**config.mk**
```make
export PLATFORM = ihp-sg13g2
export DESIGN_NAME = pipe_adder
export DESIGN_NICKNAME = d
export VERILOG_FILES = /design/src/rtl/pipe_adder_pkg.sv /design/src/rtl/pipe_adder_chunk.sv /design/src/rtl/pipe_adder.sv
export SDC_FILE = /design/constraint.sdc
export NUM_CORES = 1
export LEC_CHECK = 0
export BUFFER_PORTS_ARGS = -buffer_cell sg13g2_buf_2
export CORE_ASPECT_RATIO = 1.1
export CORE_MARGIN = 25
export CORE_UTILIZATION = 45
export CTS_CLUSTER_SIZE = 5
export DETAILED_ROUTE_END_ITERATION = 10
export GPL_ROUTABILITY_DRIVEN = 0
export GPL_TIMING_DRIVEN = 0
export PLACE_DENSITY_LB_ADDON = 0.05
export SYNTH_ARGS = -nofsm -noshare
export SYNTH_HDL_FRONTEND = slang
export SYNTH_SLANG_ARGS = --single-unit
```
**constraint.sdc**
```tcl
create_clock -name clk -period 3.5 [get_ports clk]
set_input_delay 0.35 -clock clk [delete_from_list [all_inputs] [get_ports clk]]
set_output_delay 0.35 -clock clk [all_outputs]
set_load 0.005 [all_outputs]
```
**src/rtl/pipe_adder_pkg.sv**
```systemverilog
// Shared ALU datapath constants and helpers for the pipelined adder.
// Latency: none (definitions only).
// Backpressure: not applicable.
package pipe_adder_pkg;

    // Default datapath width of the ALU operands.
    localparam int ALU_WIDTH = 32;

    // Operation select carried on the sub input.
    typedef enum logic {
        OP_ADD = 1'b0,
        OP_SUB = 1'b1
    } op_e;

    // Two's-complement overflow: both addends share a sign the result lost.
    function automatic logic signed_ovf(input logic a_msb, input logic b_msb, input logic s_msb);
        return (a_msb == b_msb) && (s_msb != a_msb);
    endfunction

endpackage

```
**src/rtl/pipe_adder_chunk.sv**
```systemverilog
// One CHUNK-bit ripple slice of the pipelined adder with registered sum and carry.
// Latency: 1 cycle from a/b/cin to s/cout.
// Backpressure: holds s/cout whenever en is low.
module adder_chunk #(
    parameter int W = 8
) (
    input  logic         clk,
    input  logic         rst,
    input  logic         en,
    input  logic [W-1:0] a,
    input  logic [W-1:0] b,
    input  logic         cin,
    output logic [W-1:0] s,
    output logic         cout
);

    // Register the slice sum and its carry-out; hold when the pipe is frozen.
    always_ff @(posedge clk) begin
        if (rst) begin
            s    <= '0;
            cout <= 1'b0;
        end else if (en) begin
            {cout, s} <= {1'b0, a} + {1'b0, b} + {{W{1'b0}}, cin};
        end
    end

endmodule

```
**src/rtl/pipe_adder.sv**
```systemverilog
// Pipelined WIDTH-bit adder/subtractor split into STAGES carry-chained slices, with ovf/zero flags.
// Latency: STAGES cycles from an accepted beat to out_valid; one beat per cycle.
// Backpressure: whole pipe freezes while out_valid & !out_ready; in_ready drops with it.
module pipe_adder
    import pipe_adder_pkg::*;
#(
    parameter int WIDTH  = ALU_WIDTH,
    parameter int STAGES = 4
) (
    input  logic             clk,
    input  logic             rst,
    input  logic             in_valid,
    output logic             in_ready,
    input  logic [WIDTH-1:0] a,
    input  logic [WIDTH-1:0] b,
    input  logic             cin,
    input  logic             sub,
    output logic             out_valid,
    input  logic             out_ready,
    output logic [WIDTH-1:0] s,
    output logic             cout,
    output logic             ovf,
    output logic             zero
);

    localparam int CHUNK = WIDTH / STAGES;

    if ((STAGES < 1) || (WIDTH % STAGES != 0)) begin : g_bad_cfg
        $error("pipe_adder: WIDTH must be a non-zero multiple of STAGES");
    end

    logic advance;

    // Values presented to slice k: stage 0 is the conditioned input beat,
    // later stages come from the skew registers.
    logic [WIDTH-1:0] a_st [STAGES];
    logic [WIDTH-1:0] b_st [STAGES];
    logic [WIDTH-1:0] r_st [STAGES];
    logic [STAGES-1:0] c_st;
    logic [STAGES-1:0] v_st;

    // Skew registers between stages: operands ride along until their chunk
    // is added; r_q carries the already finished lower result chunks.
    logic [WIDTH-1:0] a_q [1:STAGES];
    logic [WIDTH-1:0] b_q [1:STAGES];
    logic [WIDTH-1:0] r_q [1:STAGES];
    logic [STAGES:1]  v_q;

    // Result view per stage: finished lower chunks merged with the slice output just registered.
    logic [WIDTH-1:0] rv [1:STAGES];

    logic [STAGES-1:0][CHUNK-1:0] chunk_s;
    logic [STAGES-1:0]            chunk_c;

    assign advance  = !v_q[STAGES] || out_ready;
    assign in_ready = advance;

    // Build the per-slice operand, carry and partial-result views.
    always_comb begin
        a_st[0] = a;
        b_st[0] = (sub == OP_SUB) ? ~b : b;
        c_st[0] = (sub == OP_SUB) ? ~cin : cin;
        v_st[0] = in_valid;
        r_st[0] = '0;
        for (int k = 1; k <= STAGES; k++) begin
            rv[k] = r_q[k];
            rv[k][(k-1)*CHUNK +: CHUNK] = chunk_s[k-1];
        end
        for (int k = 1; k < STAGES; k++) begin
            a_st[k] = a_q[k];
            b_st[k] = b_q[k];
            c_st[k] = chunk_c[k-1];
            v_st[k] = v_q[k];
            r_st[k] = rv[k];
        end
    end

    // Advance the skew/de-skew registers and the valid pipe together.
    always_ff @(posedge clk) begin
        if (rst) begin
            for (int k = 1; k <= STAGES; k++) begin
                a_q[k] <= '0;
                b_q[k] <= '0;
                r_q[k] <= '0;
            end
            v_q <= '0;
        end else if (advance) begin
            for (int k = 1; k <= STAGES; k++) begin
                a_q[k] <= a_st[k-1];
                b_q[k] <= b_st[k-1];
                r_q[k] <= r_st[k-1];
            end
            v_q <= v_st;
        end
    end

    for (genvar k = 0; k < STAGES; k++) begin : g_slice
        adder_chunk #(
            .W(CHUNK)
        ) u_chunk (
            .clk (clk),
            .rst (rst),
            .en  (advance),
            .a   (a_st[k][k*CHUNK +: CHUNK]),
            .b   (b_st[k][k*CHUNK +: CHUNK]),
            .cin (c_st[k]),
            .s   (chunk_s[k]),
            .cout(chunk_c[k])
        );
    end

    // Final stage outputs; zero is qualified by valid so an empty pipe reports 0.
    assign out_valid = v_q[STAGES];
    assign s         = rv[STAGES];
    assign cout      = chunk_c[STAGES-1];
    assign ovf       = signed_ovf(a_q[STAGES][WIDTH-1], b_q[STAGES][WIDTH-1], rv[STAGES][WIDTH-1]);
    assign zero      = v_q[STAGES] && !(|rv[STAGES]);

endmodule

```
==> impl_metrics.py, run 1 <==
metrics = {
    "setup_path": {
        "setup.worst_path.start": "v_q[4]",
        "critPathMaxFanout": 8,
        "r2r_cells": 9,
        "r2r_slack_ns": 1.83,
        "cp-endpoint": "in_ready",
        "critical_path_class": "register to output pin",
        "worst_r2r_endpoint": "g_slice[3].u_chunk.s[2]",
        "slowest_stage": "buf_1",
        "cp-start-kind": "register",
        "worstPathRequired_ns": 3.15,
        "cpMostUsedCell": "buf_1",
        "max_stage_delay_ns": 0.28,
        "rr_startpoint": "v_q[4]",
        "cp.arrival_ns": 1.81,
        "crit_chain": "inv_1 -> nor2_1 -> buf_1 -> inv_1 -> buf_1 -> buf_1 -> buf_1 -> buf_1 -> buf_2",
        "end_kind": "output pin",
    },
    "sta": {
        "worstMarginPinSlew_ns": 0.387,
        "period_minus_slack_ns": 2.16,
        "drv_fanout": 1,
        "setup_viol": 0,
        "max_freq_ghz": 0.464,
        "rsz0062_at_grt": "false",
        "fin_worst_skew_ns": 0.00437,
        "finalCritPeriodShare_pct": 61.6,
        "finalSetupTns_ns": 0,
        "hold_slack_ns": 0.150,
        "slew_headroom_pct": 84.6,
        "slew_viol_final": 0,
        "hold_violations": 0,
    },
    "detailed_routing": {
        "viasPerCell": 5.27,
        "ant_nets": 0,
        "first_pass_iters": 4,
        "wl_mm": 39.1,
        "dr_wl_metal3_mm": 17.5,
        "wl_metal4_mm": 1.87,
        "dr_total_vias": 8132,
        "drc": 0,
        "wl_per_cell_um": 25.3,
        "wl_metal2_mm": 19.7,
        "dr.first_iter.drc_count": 309,
    },
    "cts": {
        "cts-resized-gates": 0,
        "cts_buffers": 49,
        "htreeDepth": 5,
        "cts_root_buf": "buf_8",
        "cts_tree": "built",
        "clkLatencyLatePin_ns": 0.37,
        "cts_buffer_depth": 3,
        "path_clk_slew_ns": 0.03,
        "cts_setup_buffers": 0,
        "cts_sinks": 186,
        "holdBufCountCts": 0,
    },
    "finish": {
        "area_growth_pct": 24.2,
        "diodes": 0,
        "finalNetCount": 1609,
        "drive_gt1_share_pct": 10.3,
    },
    "power_and_ir_drop": {
        "peakVddDrop_uv": 15300,
        "p_clk_share_pct": 37.1,
        "seq_power_share_pct": 56.2,
        "p_int_mw": 4.55,
        "swShare_pct": 17.2,
        "p_per_area_mw_per_mm2": 253,
        "comb_power_share_pct": 6.6,
        "p_leak_nw": 1130,
        "p_sw_uw": 943,
    },
    "flow_run": {
        "drv_cap": 0,
    },
    "yosys": {
        "seq_area_frac_synth_pct": 52.1,
        "synth_cell_type_count": 34,
        "synth_area_mm2": 0.0175,
        "synth-seq-cells": 186,
        "postSynthCellCount": 1141,
        "synth_warnings": 7,
        "avgSynthCellArea_um2": 15.3,
    },
    "status": {
        "run_status": "finished, violations left",
        "violations": "max-fanout violations",
    },
    "floorplan": {
        "die_area_mm2": 0.0611,
        "die_x_um": 238,
        "tap-cell-count": 0,
        "ios": 107,
        "start_util_pct": 45.7,
        "core_area_mm2": 0.0382,
        "die_h_um": 257,
        "rows": 54,
    },
    "placed_design": {
        "io_buffers": 99,
        "dp_hpwl_mm": 31.8,
    },
    "global_route": {
        "grt_max_degree": 17,
        "overflow": 0,
        "grt_first_pass_wirelength_mm": 59.5,
        "antenna_found_initial": 0,
        "grt_use_total_pct": 8.54,
        "grt_pass1_vias": 8615,
    },
    "min_path": {
        "hp-class": "input port to register",
    },
}
## worst max-delay path: cells and delay by family, from the launching register on
kind,cells,cell delay [ns]
buffers and inverters,8,1.20
AND/OR/NAND/NOR,1,0.05
flip-flops,1,0.17
## placed cells by master, fill, tap and decap left out, types with 6 or more instances in the layout
cell type,instances
a21oi_1,159
nand3_1,11
a21o_1,8
nor2_1,103
nand2_1,297
xor2_1,36
dfrbpq_1,186
o21ai_1,32
buf_16,16
and2_1,7
or2_1,7
buf_2,101
or3_1,6
buf_8,35
nor4_1,9
nand2b_1,7
tiehi,186
inv_1,24
nor3_1,50
buf_1,171
xnor2_1,52
nor2b_1,10
a22oi_1,8
## cells in the mapped netlist, drive strengths merged
cell / instances / area share [%]
dfrbpq: 186 / 52
mux2: 1 / 0.10
or2: 7 / 0.36
and3: 4 / 0.29
nor3: 51 / 2.7
nand2: 298 / 12
a22oi: 8 / 0.50
nor2: 104 / 4.3
or3: 6 / 0.44
nor2b: 10 / 0.52
a21o: 8 / 0.58
nand3: 11 / 0.57
tiehi: 1 / 0.042
nand3b: 4 / 0.29
xnor2: 52 / 4.3
and2: 7 / 0.36
a221oi: 3 / 0.25
a21oi: 160 / 8.3
xor2: 36 / 3.0
nor4: 10 / 0.69
nand2b: 7 / 0.36
nand4: 2 / 0.12
o21ai: 32 / 1.7
or4: 1 / 0.083
inv: 18 / 0.56
buf: 114 / 5.0
## through the flow
step           utilization [%]  area (um^2)  total power, mW  setup WS (ns)  cells
3_3_place_gp              51.6        19700             3.46           1.74   1425
6_report                  56.8        21700             5.50           1.34   1543
2_1_floorplan                -        18800             3.34           1.91   1326
4_1_cts                   56.8        21700             5.52           1.25   1543
5_1_grt                   56.8        21700             5.66           1.11   1543
3_5_place_dp              52.8        20200             3.48           1.50   1488
## worst min path at each step
| stage | startpoint | endpoint | slack (ns) | depth (start not counted) |
|---|---|---|---|---|
| after detailed placement | g_slice[2].u_chunk.s[4] | g_slice[2].u_chunk.s[4] | 0.28 | 2 |
| after floorplan | g_slice[2].u_chunk.s[4] | g_slice[2].u_chunk.s[4] | 0.26 | 2 |
| final | a[31] | a_q[0][63] | 0.15 | 3 |
| after CTS | a[25] | a_q[0][57] | 0.12 | 3 |
| after global routing | a[31] | a_q[0][63] | 0.11 | 3 |
| after global placement | g_slice[2].u_chunk.s[4] | g_slice[2].u_chunk.s[4] | 0.27 | 2 |
## routing by layer
layer	vias up	track usage [%]	share of wire, %
Metal5	-	0	0
Metal4	0	0.356	4.8
Metal3	133	13.7	45
Metal2	3526	20.9	50
Metal1	4473	-	-
## area by class of cell
class	count	area, um^2
clock inverter	6	32.7
tie	186	1350
buffer	114	878
inverter	18	98.0
sequential	186	9110
timing repair buffer	162	1360
clock buffer	49	1500
fill	2155	16500
multi-input combinational	822	7380
## state kept, by name (all words and copies together) (netlist names)
name / count
r_q: 48
a_q: 49
b_q: 49
v_q: 4
g_slice.u_chunk.s: 32
g_slice.u_chunk.cout: 4
## cell families (layout without fill, tap and decap cells)
logic type / after synthesis / in the layout / synth area share, %
flip-flops: 186 / 186 / 52.1
other: 1 / 186 / 0.0415
AO/OA/AOI/OAI: 211 / 211 / 11.3
buffers and inverters: 132 / 349 / 5.58
XOR/XNOR: 88 / 88 / 7.31
multiplexers: 1 / 1 / 0.104
AND/OR/NAND/NOR: 522 / 522 / 23.5
## power groups by stage
stage	registers (mW)	logic (mW)	clock network (mW)
CTS	3.09	0.365	2.06
detailed placement	3.12	0.363	0
global placement	3.11	0.344	0
floorplan	3.09	0.248	0
finish	3.09	0.365	2.04
global route	3.10	0.414	2.15
No activity file was read; power rests on OpenSTA's default activity.
==> run 2: changes to the inputs <==
==> constraint.sdc (replaced) <==
create_clock -name clk -period 2 [get_ports clk]
set_input_delay 0.2 -clock clk [delete_from_list [all_inputs] [get_ports clk]]
set_output_delay 0.2 -clock clk [all_outputs]
set_load 0.005 [all_outputs]
==> run 2 against run 1 <==
Against the previous run: the run still ends with max-fanout violations unresolved; non-clock buffer count up 24; combinational power is 82% higher; via count up 1.2%; register-to-register slack got worse by 1.5 ns; total power up 75%; cell area increased by 1.8%; worst setup slack lost 1.2 ns; critical path depth unchanged; routed wire length up 0.75%; largest cell class unchanged.
==> impl_metrics.py, run 2 (synthesis gave the netlist of run 1 again) <==
metrics = {
    "floorplan": {
        "die_x_um": 238,
        "ios": 107,
        "tap-cell-count": 0,
        "rows": 54,
        "core_area_mm2": 0.0382,
        "die_area_mm2": 0.0611,
        "start_util_pct": 45.7,
        "die_h_um": 257,
    },
    "setup_path": {
        "r2r_cells": 9,
        "end_kind": "output pin",
        "cp.arrival_ns": 1.62,
        "critical_path_class": "register to output pin",
        "timing.critical_path.max_delay_family": "buffers and inverters",
        "critPathMaxFanout": 8,
        "crit_chain": "inv_1 -> nor2_1 -> buf_1 -> inv_1 -> buf_1 -> buf_2 -> buf_1 -> buf_4 -> buf_2",
        "worst_r2r_endpoint": "g_slice[3].u_chunk.s[3]",
        "worstPathRequired_ns": 1.80,
        "cp-start-kind": "register",
        "path_depth": 9,
        "rr_startpoint": "v_q[4]",
        "cpMostUsedCell": "buf_1",
        "max_stage_delay_ns": 0.20,
        "path_buf_inv": 8,
        "slowest_stage": "buf_1",
        "r2r_slack_ns": 0.37,
    },
    "finish": {
        "finalNetCount": 1633,
        "final_cell_mix": "297 x nand2_1, 186 x dfrbpq_1, 186 x tiehi, 169 x buf_1, 159 x a21oi_1",
        "top_regs": "a_q (49), b_q (49), r_q (48)",
        "final_common_cell": "nand2_1",
        "area_growth_pct": 26.5,
        "diodes": 0,
        "drive_gt1_share_pct": 10.3,
        "fill_cells": 2125,
    },
    "global_route": {
        "grt_pass1_vias": 8702,
        "grt_first_pass_wirelength_mm": 60.0,
        "grt_max_degree": 17,
        "grt_use_total_pct": 8.60,
        "overflow": 0,
        "antenna_found_initial": 0,
    },
    "sta": {
        "max_freq_ghz": 0.550,
        "hold_violations": 0,
        "drv_fanout": 1,
        "period_minus_slack_ns": 1.82,
        "finalCritPeriodShare_pct": 90.9,
        "slew_viol_final": 0,
        "rsz0062_at_grt": "false",
        "finalSetupTns_ns": 0,
        "fin_worst_skew_ns": 0.00592,
        "worstMarginPinSlew_ns": 0.382,
        "slew_headroom_pct": 84.8,
        "setup_viol": 0,
    },
    "power_and_ir_drop": {
        "peakVddDrop_uv": 26500,
        "p_per_area_mw_per_mm2": 436,
        "power_mw": 9.64,
        "p_leak_nw": 1120,
    },
    "min_path": {
        "hp-class": "input port to register",
        "hold_path_end": "a_q[0][52]",
        "worstHoldStart": "a[20]",
        "worstHoldPathCells": 3,
    },
    "cts": {
        "cts_buffer_depth": 3,
        "cts_sinks": 186,
        "cts_setup_buffers": 0,
        "path_clk_slew_ns": 0.03,
        "cts_buffers": 49,
        "cts_tree": "built",
        "cts_root_buf": "buf_8",
        "htreeDepth": 5,
        "clkLatencyLatePin_ns": 0.37,
    },
    "detailed_routing": {
        "wl_per_cell_um": 25.1,
        "viasPerCell": 5.25,
        "wl_metal4_mm": 2.15,
        "dr_wl_metal3_mm": 17.6,
        "ant_nets": 0,
        "wl_mm": 39.4,
        "dr_total_vias": 8228,
        "drc": 0,
        "dr.max_layer_used": "Metal5",
        "dr.first_iter.drc_count": 294,
        "wl_metal2_mm": 19.7,
        "first_pass_iters": 4,
    },
    "placed_design": {
        "dp_hpwl_mm": 31.8,
        "io_buffers": 99,
    },
    "flow_run": {
        "drv_cap": 0,
    },
    "status": {
        "violations": "max-fanout violations",
        "run_status": "finished, violations left",
    },
}
==> run 2: cell types whose count changed in the layout (fill, tap and decap cells not counted), sizes merged <==
cell / change
dlygate4sd3: +24
==> run 2: metal layers <==
metal	GRT usage, %	vias to the layer above
Metal1	-	4516
Metal2	21.2	3575
Metal3	13.7	135
Metal4	0.356	2
Metal5	0	-
==> run 2: metrics by stage <==
stage                     worst slack (ns)  utilization, %  cells  area (um^2)  hold WS [ns]
after floorplan                      0.560               -   1326        18800         0.262
after global placement               0.390            51.6   1425        19700         0.275
after detailed placement             0.234            52.8   1488        20200         0.280
after CTS                          0.00998            57.9   1567        22100       0.00269
after global routing                0.0328            57.9   1567        22100       0.00151
final                                0.182            57.9   1567        22100        0.0223
==> run 2: cell type report <==
class                      count  area (um^2)  area share, %
sequential                   186         9110           41.2
multi-input combinational    822         7380           33.4
timing repair buffer         186         1760           7.94
clock buffer                  49         1500           6.80
tie                          186         1350           6.10
buffer                       114          878           3.97
inverter                      18         98.0          0.443
clock inverter                 6         32.7          0.148
==> run 2: worst register-to-register path, delay by kind of cell, from the launching register on <==
kind	cells	stage delay, ns
buffers and inverters	6	1.00
DFF	1	0.18
and+or+nand+nor	3	0.32
==> run 2: worst max path at each step <==
stage                     slack (ns)    from                      end
after floorplan                 0.56    a[0]  g_slice[0].u_chunk.s[7]
after global placement          0.39    a[1]  g_slice[0].u_chunk.s[7]
after detailed placement        0.23     sub               b_q[0][61]
after CTS                       0.01  v_q[4]                 in_ready
after global routing            0.03  v_q[4]                 in_ready
final                           0.18  v_q[4]                 in_ready
==> run 2: timing repair <==
action | CTS | global route
hold endpoints to repair | 24 | 0
hold buffers | 24 | 0
resized for setup | 1 | 2
endpoints found under the setup margin | 1 | 1
==> run 2: power by group <==
| group | switching (mW) | internal, mW |
|---|---|---|
| clock network | 1.19 | 2.38 |
| registers | 0.0980 | 5.31 |
| logic | 0.367 | 0.299 |
| total | 1.65 | 7.99 |
==> run 3: changes to the inputs <==
--- a/config.mk
+++ b/config.mk
@@ -5,6 +5,7 @@
 export SDC_FILE = /design/constraint.sdc
 export NUM_CORES = 1
 export LEC_CHECK = 0
+export ABC_AREA = 1
 export BUFFER_PORTS_ARGS = -buffer_cell sg13g2_buf_2
 export CORE_ASPECT_RATIO = 1.1
 export CORE_MARGIN = 25
@@ -14,6 +15,7 @@
 export GPL_ROUTABILITY_DRIVEN = 0
 export GPL_TIMING_DRIVEN = 0
 export PLACE_DENSITY_LB_ADDON = 0.05
+export RECOVER_POWER = 100
 export SYNTH_ARGS = -nofsm -noshare
 export SYNTH_HDL_FRONTEND = slang
 export SYNTH_SLANG_ARGS = --single-unit
==> run 3 against run 2 <==
Against the previous run: total power decreased by 1.7%; worst hold slack improved by 0.012 ns; critical endpoint is now r_q[0][132]; non-clock buffer count down 52; utilization up 0.97 points; the flow still finishes with violations (max-fanout violations); global-route usage down 1.1 points; cell area down 9.1%; count of clock-buffer cells in the layout is the same; sequential share of layout area increased by 4.1 points; highest routed layer is now Metal4; critical path type is now register to register.
==> impl_metrics.py, run 3 <==
metrics = {
    "finish": {
        "final_common_cell": "nand2_1",
        "final_cell_mix": "247 x nand2_1, 205 x o21ai_1, 186 x dfrbpq_1, 186 x tiehi, 147 x buf_1",
        "area_growth_pct": 28.3,
        "top_regs": "a_q (49), b_q (49), r_q (48)",
        "fin_util_pct": 58.8,
        "finalNetCount": 1435,
        "drive_gt1_share_pct": 10.6,
        "diodes": 0,
        "fill_cells": 1866,
    },
    "detailed_routing": {
        "viasPerCell": 4.86,
        "first_pass_iters": 4,
        "wl_metal4_um": 645,
        "drc": 0,
        "dr_total_vias": 6651,
        "dr_wl_metal3_mm": 13.4,
        "wl_per_cell_um": 22.7,
        "dr.first_iter.drc_count": 221,
        "wl_metal2_mm": 17.1,
        "ant_nets": 0,
        "wl_mm": 31.1,
    },
    "global_route": {
        "antenna_found_initial": 0,
        "grt_max_degree": 17,
        "grt_pass1_vias": 6874,
        "grt_use_total_pct": 7.46,
        "overflow": 0,
        "grt_first_pass_wirelength_mm": 46.8,
    },
    "status": {
        "run_status": "finished, violations left",
        "violations": "max-fanout violations",
    },
    "setup_path": {
        "end_kind": "register",
        "cp.arrival_ns": 2.05,
        "worstPathRequired_ns": 2.24,
        "critical_path_class": "register to register",
        "cp-start-kind": "register",
        "critPathMaxFanout": 8,
    },
    "power_and_ir_drop": {
        "peakVddDrop_uv": 16100,
        "p_leak_nw": 988,
        "power_mw": 9.48,
        "p_per_area_mw_per_mm2": 472,
    },
    "cts": {
        "htreeDepth": 5,
        "cts_root_buf": "buf_8",
        "cts_buffers": 49,
        "cts_buffer_depth": 3,
        "cts_tree": "built",
        "clkLatencyLatePin_ns": 0.37,
        "cts_sinks": 186,
        "path_clk_slew_ns": 0.03,
    },
    "yosys": {
        "synth_flop_cell": "dfrbpq_1",
        "synth_warnings": 7,
        "synth-seq-cells": 186,
        "synth.most_common_cell": "nand2_1",
        "synth.area.top_cells": "dfrbpq_1 58%, o21ai_1 12%, nand2_1 11%",
        "synth_cell_type_count": 25,
        "synth_mux_area_share_pct": 0,
        "synth_area_mm2": 0.0157,
        "synth-simple-area-share_pct": 15.7,
        "postSynthCellCount": 957,
        "yosysTopAreaCell": "dfrbpq_1",
        "synth_compound_gate_area_share_pct": 12.9,
        "synth_comb_area_leader": "simple AND/OR/NAND/NOR gates",
        "synth_top_area_share_pct": 58.2,
        "avgSynthCellArea_um2": 16.4,
        "synth_xor_area_share_pct": 5.74,
        "netlist_top_cells_count": "236 x nand2_1, 205 x o21ai_1, 186 x dfrbpq_1",
        "seq_area_frac_synth_pct": 58.2,
    },
    "floorplan": {
        "die_x_um": 228,
        "core_area_mm2": 0.0341,
        "die_area_mm2": 0.0560,
        "die_h_um": 246,
        "start_util_pct": 45.9,
        "rows": 51,
        "tap-cell-count": 0,
        "ios": 107,
    },
    "sta": {
        "max_freq_ghz": 0.552,
        "layout_setup_ws_ns": 0.189,
        "slew_headroom_pct": 87.8,
        "drv_fanout": 1,
        "setup_viol": 0,
        "slew_viol_final": 0,
        "finalCritPeriodShare_pct": 90.5,
        "period_minus_slack_ns": 1.81,
        "rsz0062_at_grt": "false",
        "hold_violations": 0,
        "hold_slack_ns": 0.0343,
        "fin_worst_skew_ns": 0.00525,
        "worstMarginPinSlew_ns": 0.305,
    },
    "placed_design": {
        "place_ws_ns": -0.0513,
        "dp_hpwl_mm": 24.6,
        "io_buffers": 105,
    },
    "min_path": {
        "hp-class": "input port to register",
    },
    "flow_run": {
        "drv_cap": 0,
    },
}
## run 3: final cells by class
| type | count | area [um^2] | share of cell area, % |
|---|---|---|---|
| repair buffers | 172 | 1600 | 7.98 |
| tie cells | 186 | 1350 | 6.72 |
| plain buffers | 76 | 626 | 3.12 |
| multi-input cells | 597 | 5340 | 26.6 |
| clock inverters | 6 | 32.7 | 0.163 |
| flip-flops and latches | 186 | 9110 | 45.3 |
| clock buffers | 49 | 1500 | 7.49 |
| inverters | 97 | 528 | 2.63 |
## run 3: power breakdown
part | total (mW) | internal (mW) | switching [mW]
clock | 3.54 | 2.38 | 1.16
sequential | 5.38 | 5.31 | 0.0719
combinational | 0.556 | 0.237 | 0.318
total | 9.48 | 7.93 | 1.55
## run 3: worst max-delay path, stage by stage, from the launching register on
cell and delay (ns):
dfrbpq_1 0.19, inv_1 0.04, nor2_1 0.07, nor2_1 0.11, buf_8 0.11, inv_1 0.09
buf_2 0.19, buf_1 0.21, buf_2 0.21, buf_1 0.15, buf_1 0.22, o21ai_1 0.10
## run 3: final timing paths
| check | cells after the start | start | slack, ns | end |
|---|---|---|---|---|
| setup / recovery | 11 | v_q[4] | 0.19 | r_q[0][132] |
| hold / removal | 3 | a[10] | 0.03 | a_q[0][42] |
| setup reg to reg | 11 | v_q[4] | 0.19 | r_q[0][132] |
| hold reg to reg | 2 | b_q[0][60] | 0.28 | b_q[0][92] |
## run 3: metrics by stage
step	cells	TNS (ns)	instance area [um^2]
floorplan	1142	0	17000
global placement	1247	0	18000
detailed placement	1289	-0.255	18300
CTS	1368	0	20200
global route	1369	0	20100
finish	1369	0	20100
## run 3: cell families (layout without fill, tap and decap cells)
kind of cell / Yosys count / in the layout
other: 1 / 186
flip-flops: 186 / 186
XOR/XNOR: 62 / 62
AND/OR/NAND/NOR: 313 / 313
AO/OA/AOI/OAI: 222 / 222
buffers and inverters: 173 / 400
## run 3: repair_timing
item / in CTS / in global routing
hold endpoints to repair: 24 / 1
gates resized for setup: 2 / 2
setup endpoints to repair: 2 / 22
hold buffers: 24 / 1
setup buffers: 0 / 0
## run 3: metal layers
metal / global-route usage, % / share of wire, %
Metal4: 0 / 2.1
Metal5: 0 / 0
Metal3: 11.8 / 43
Metal2: 18.7 / 55
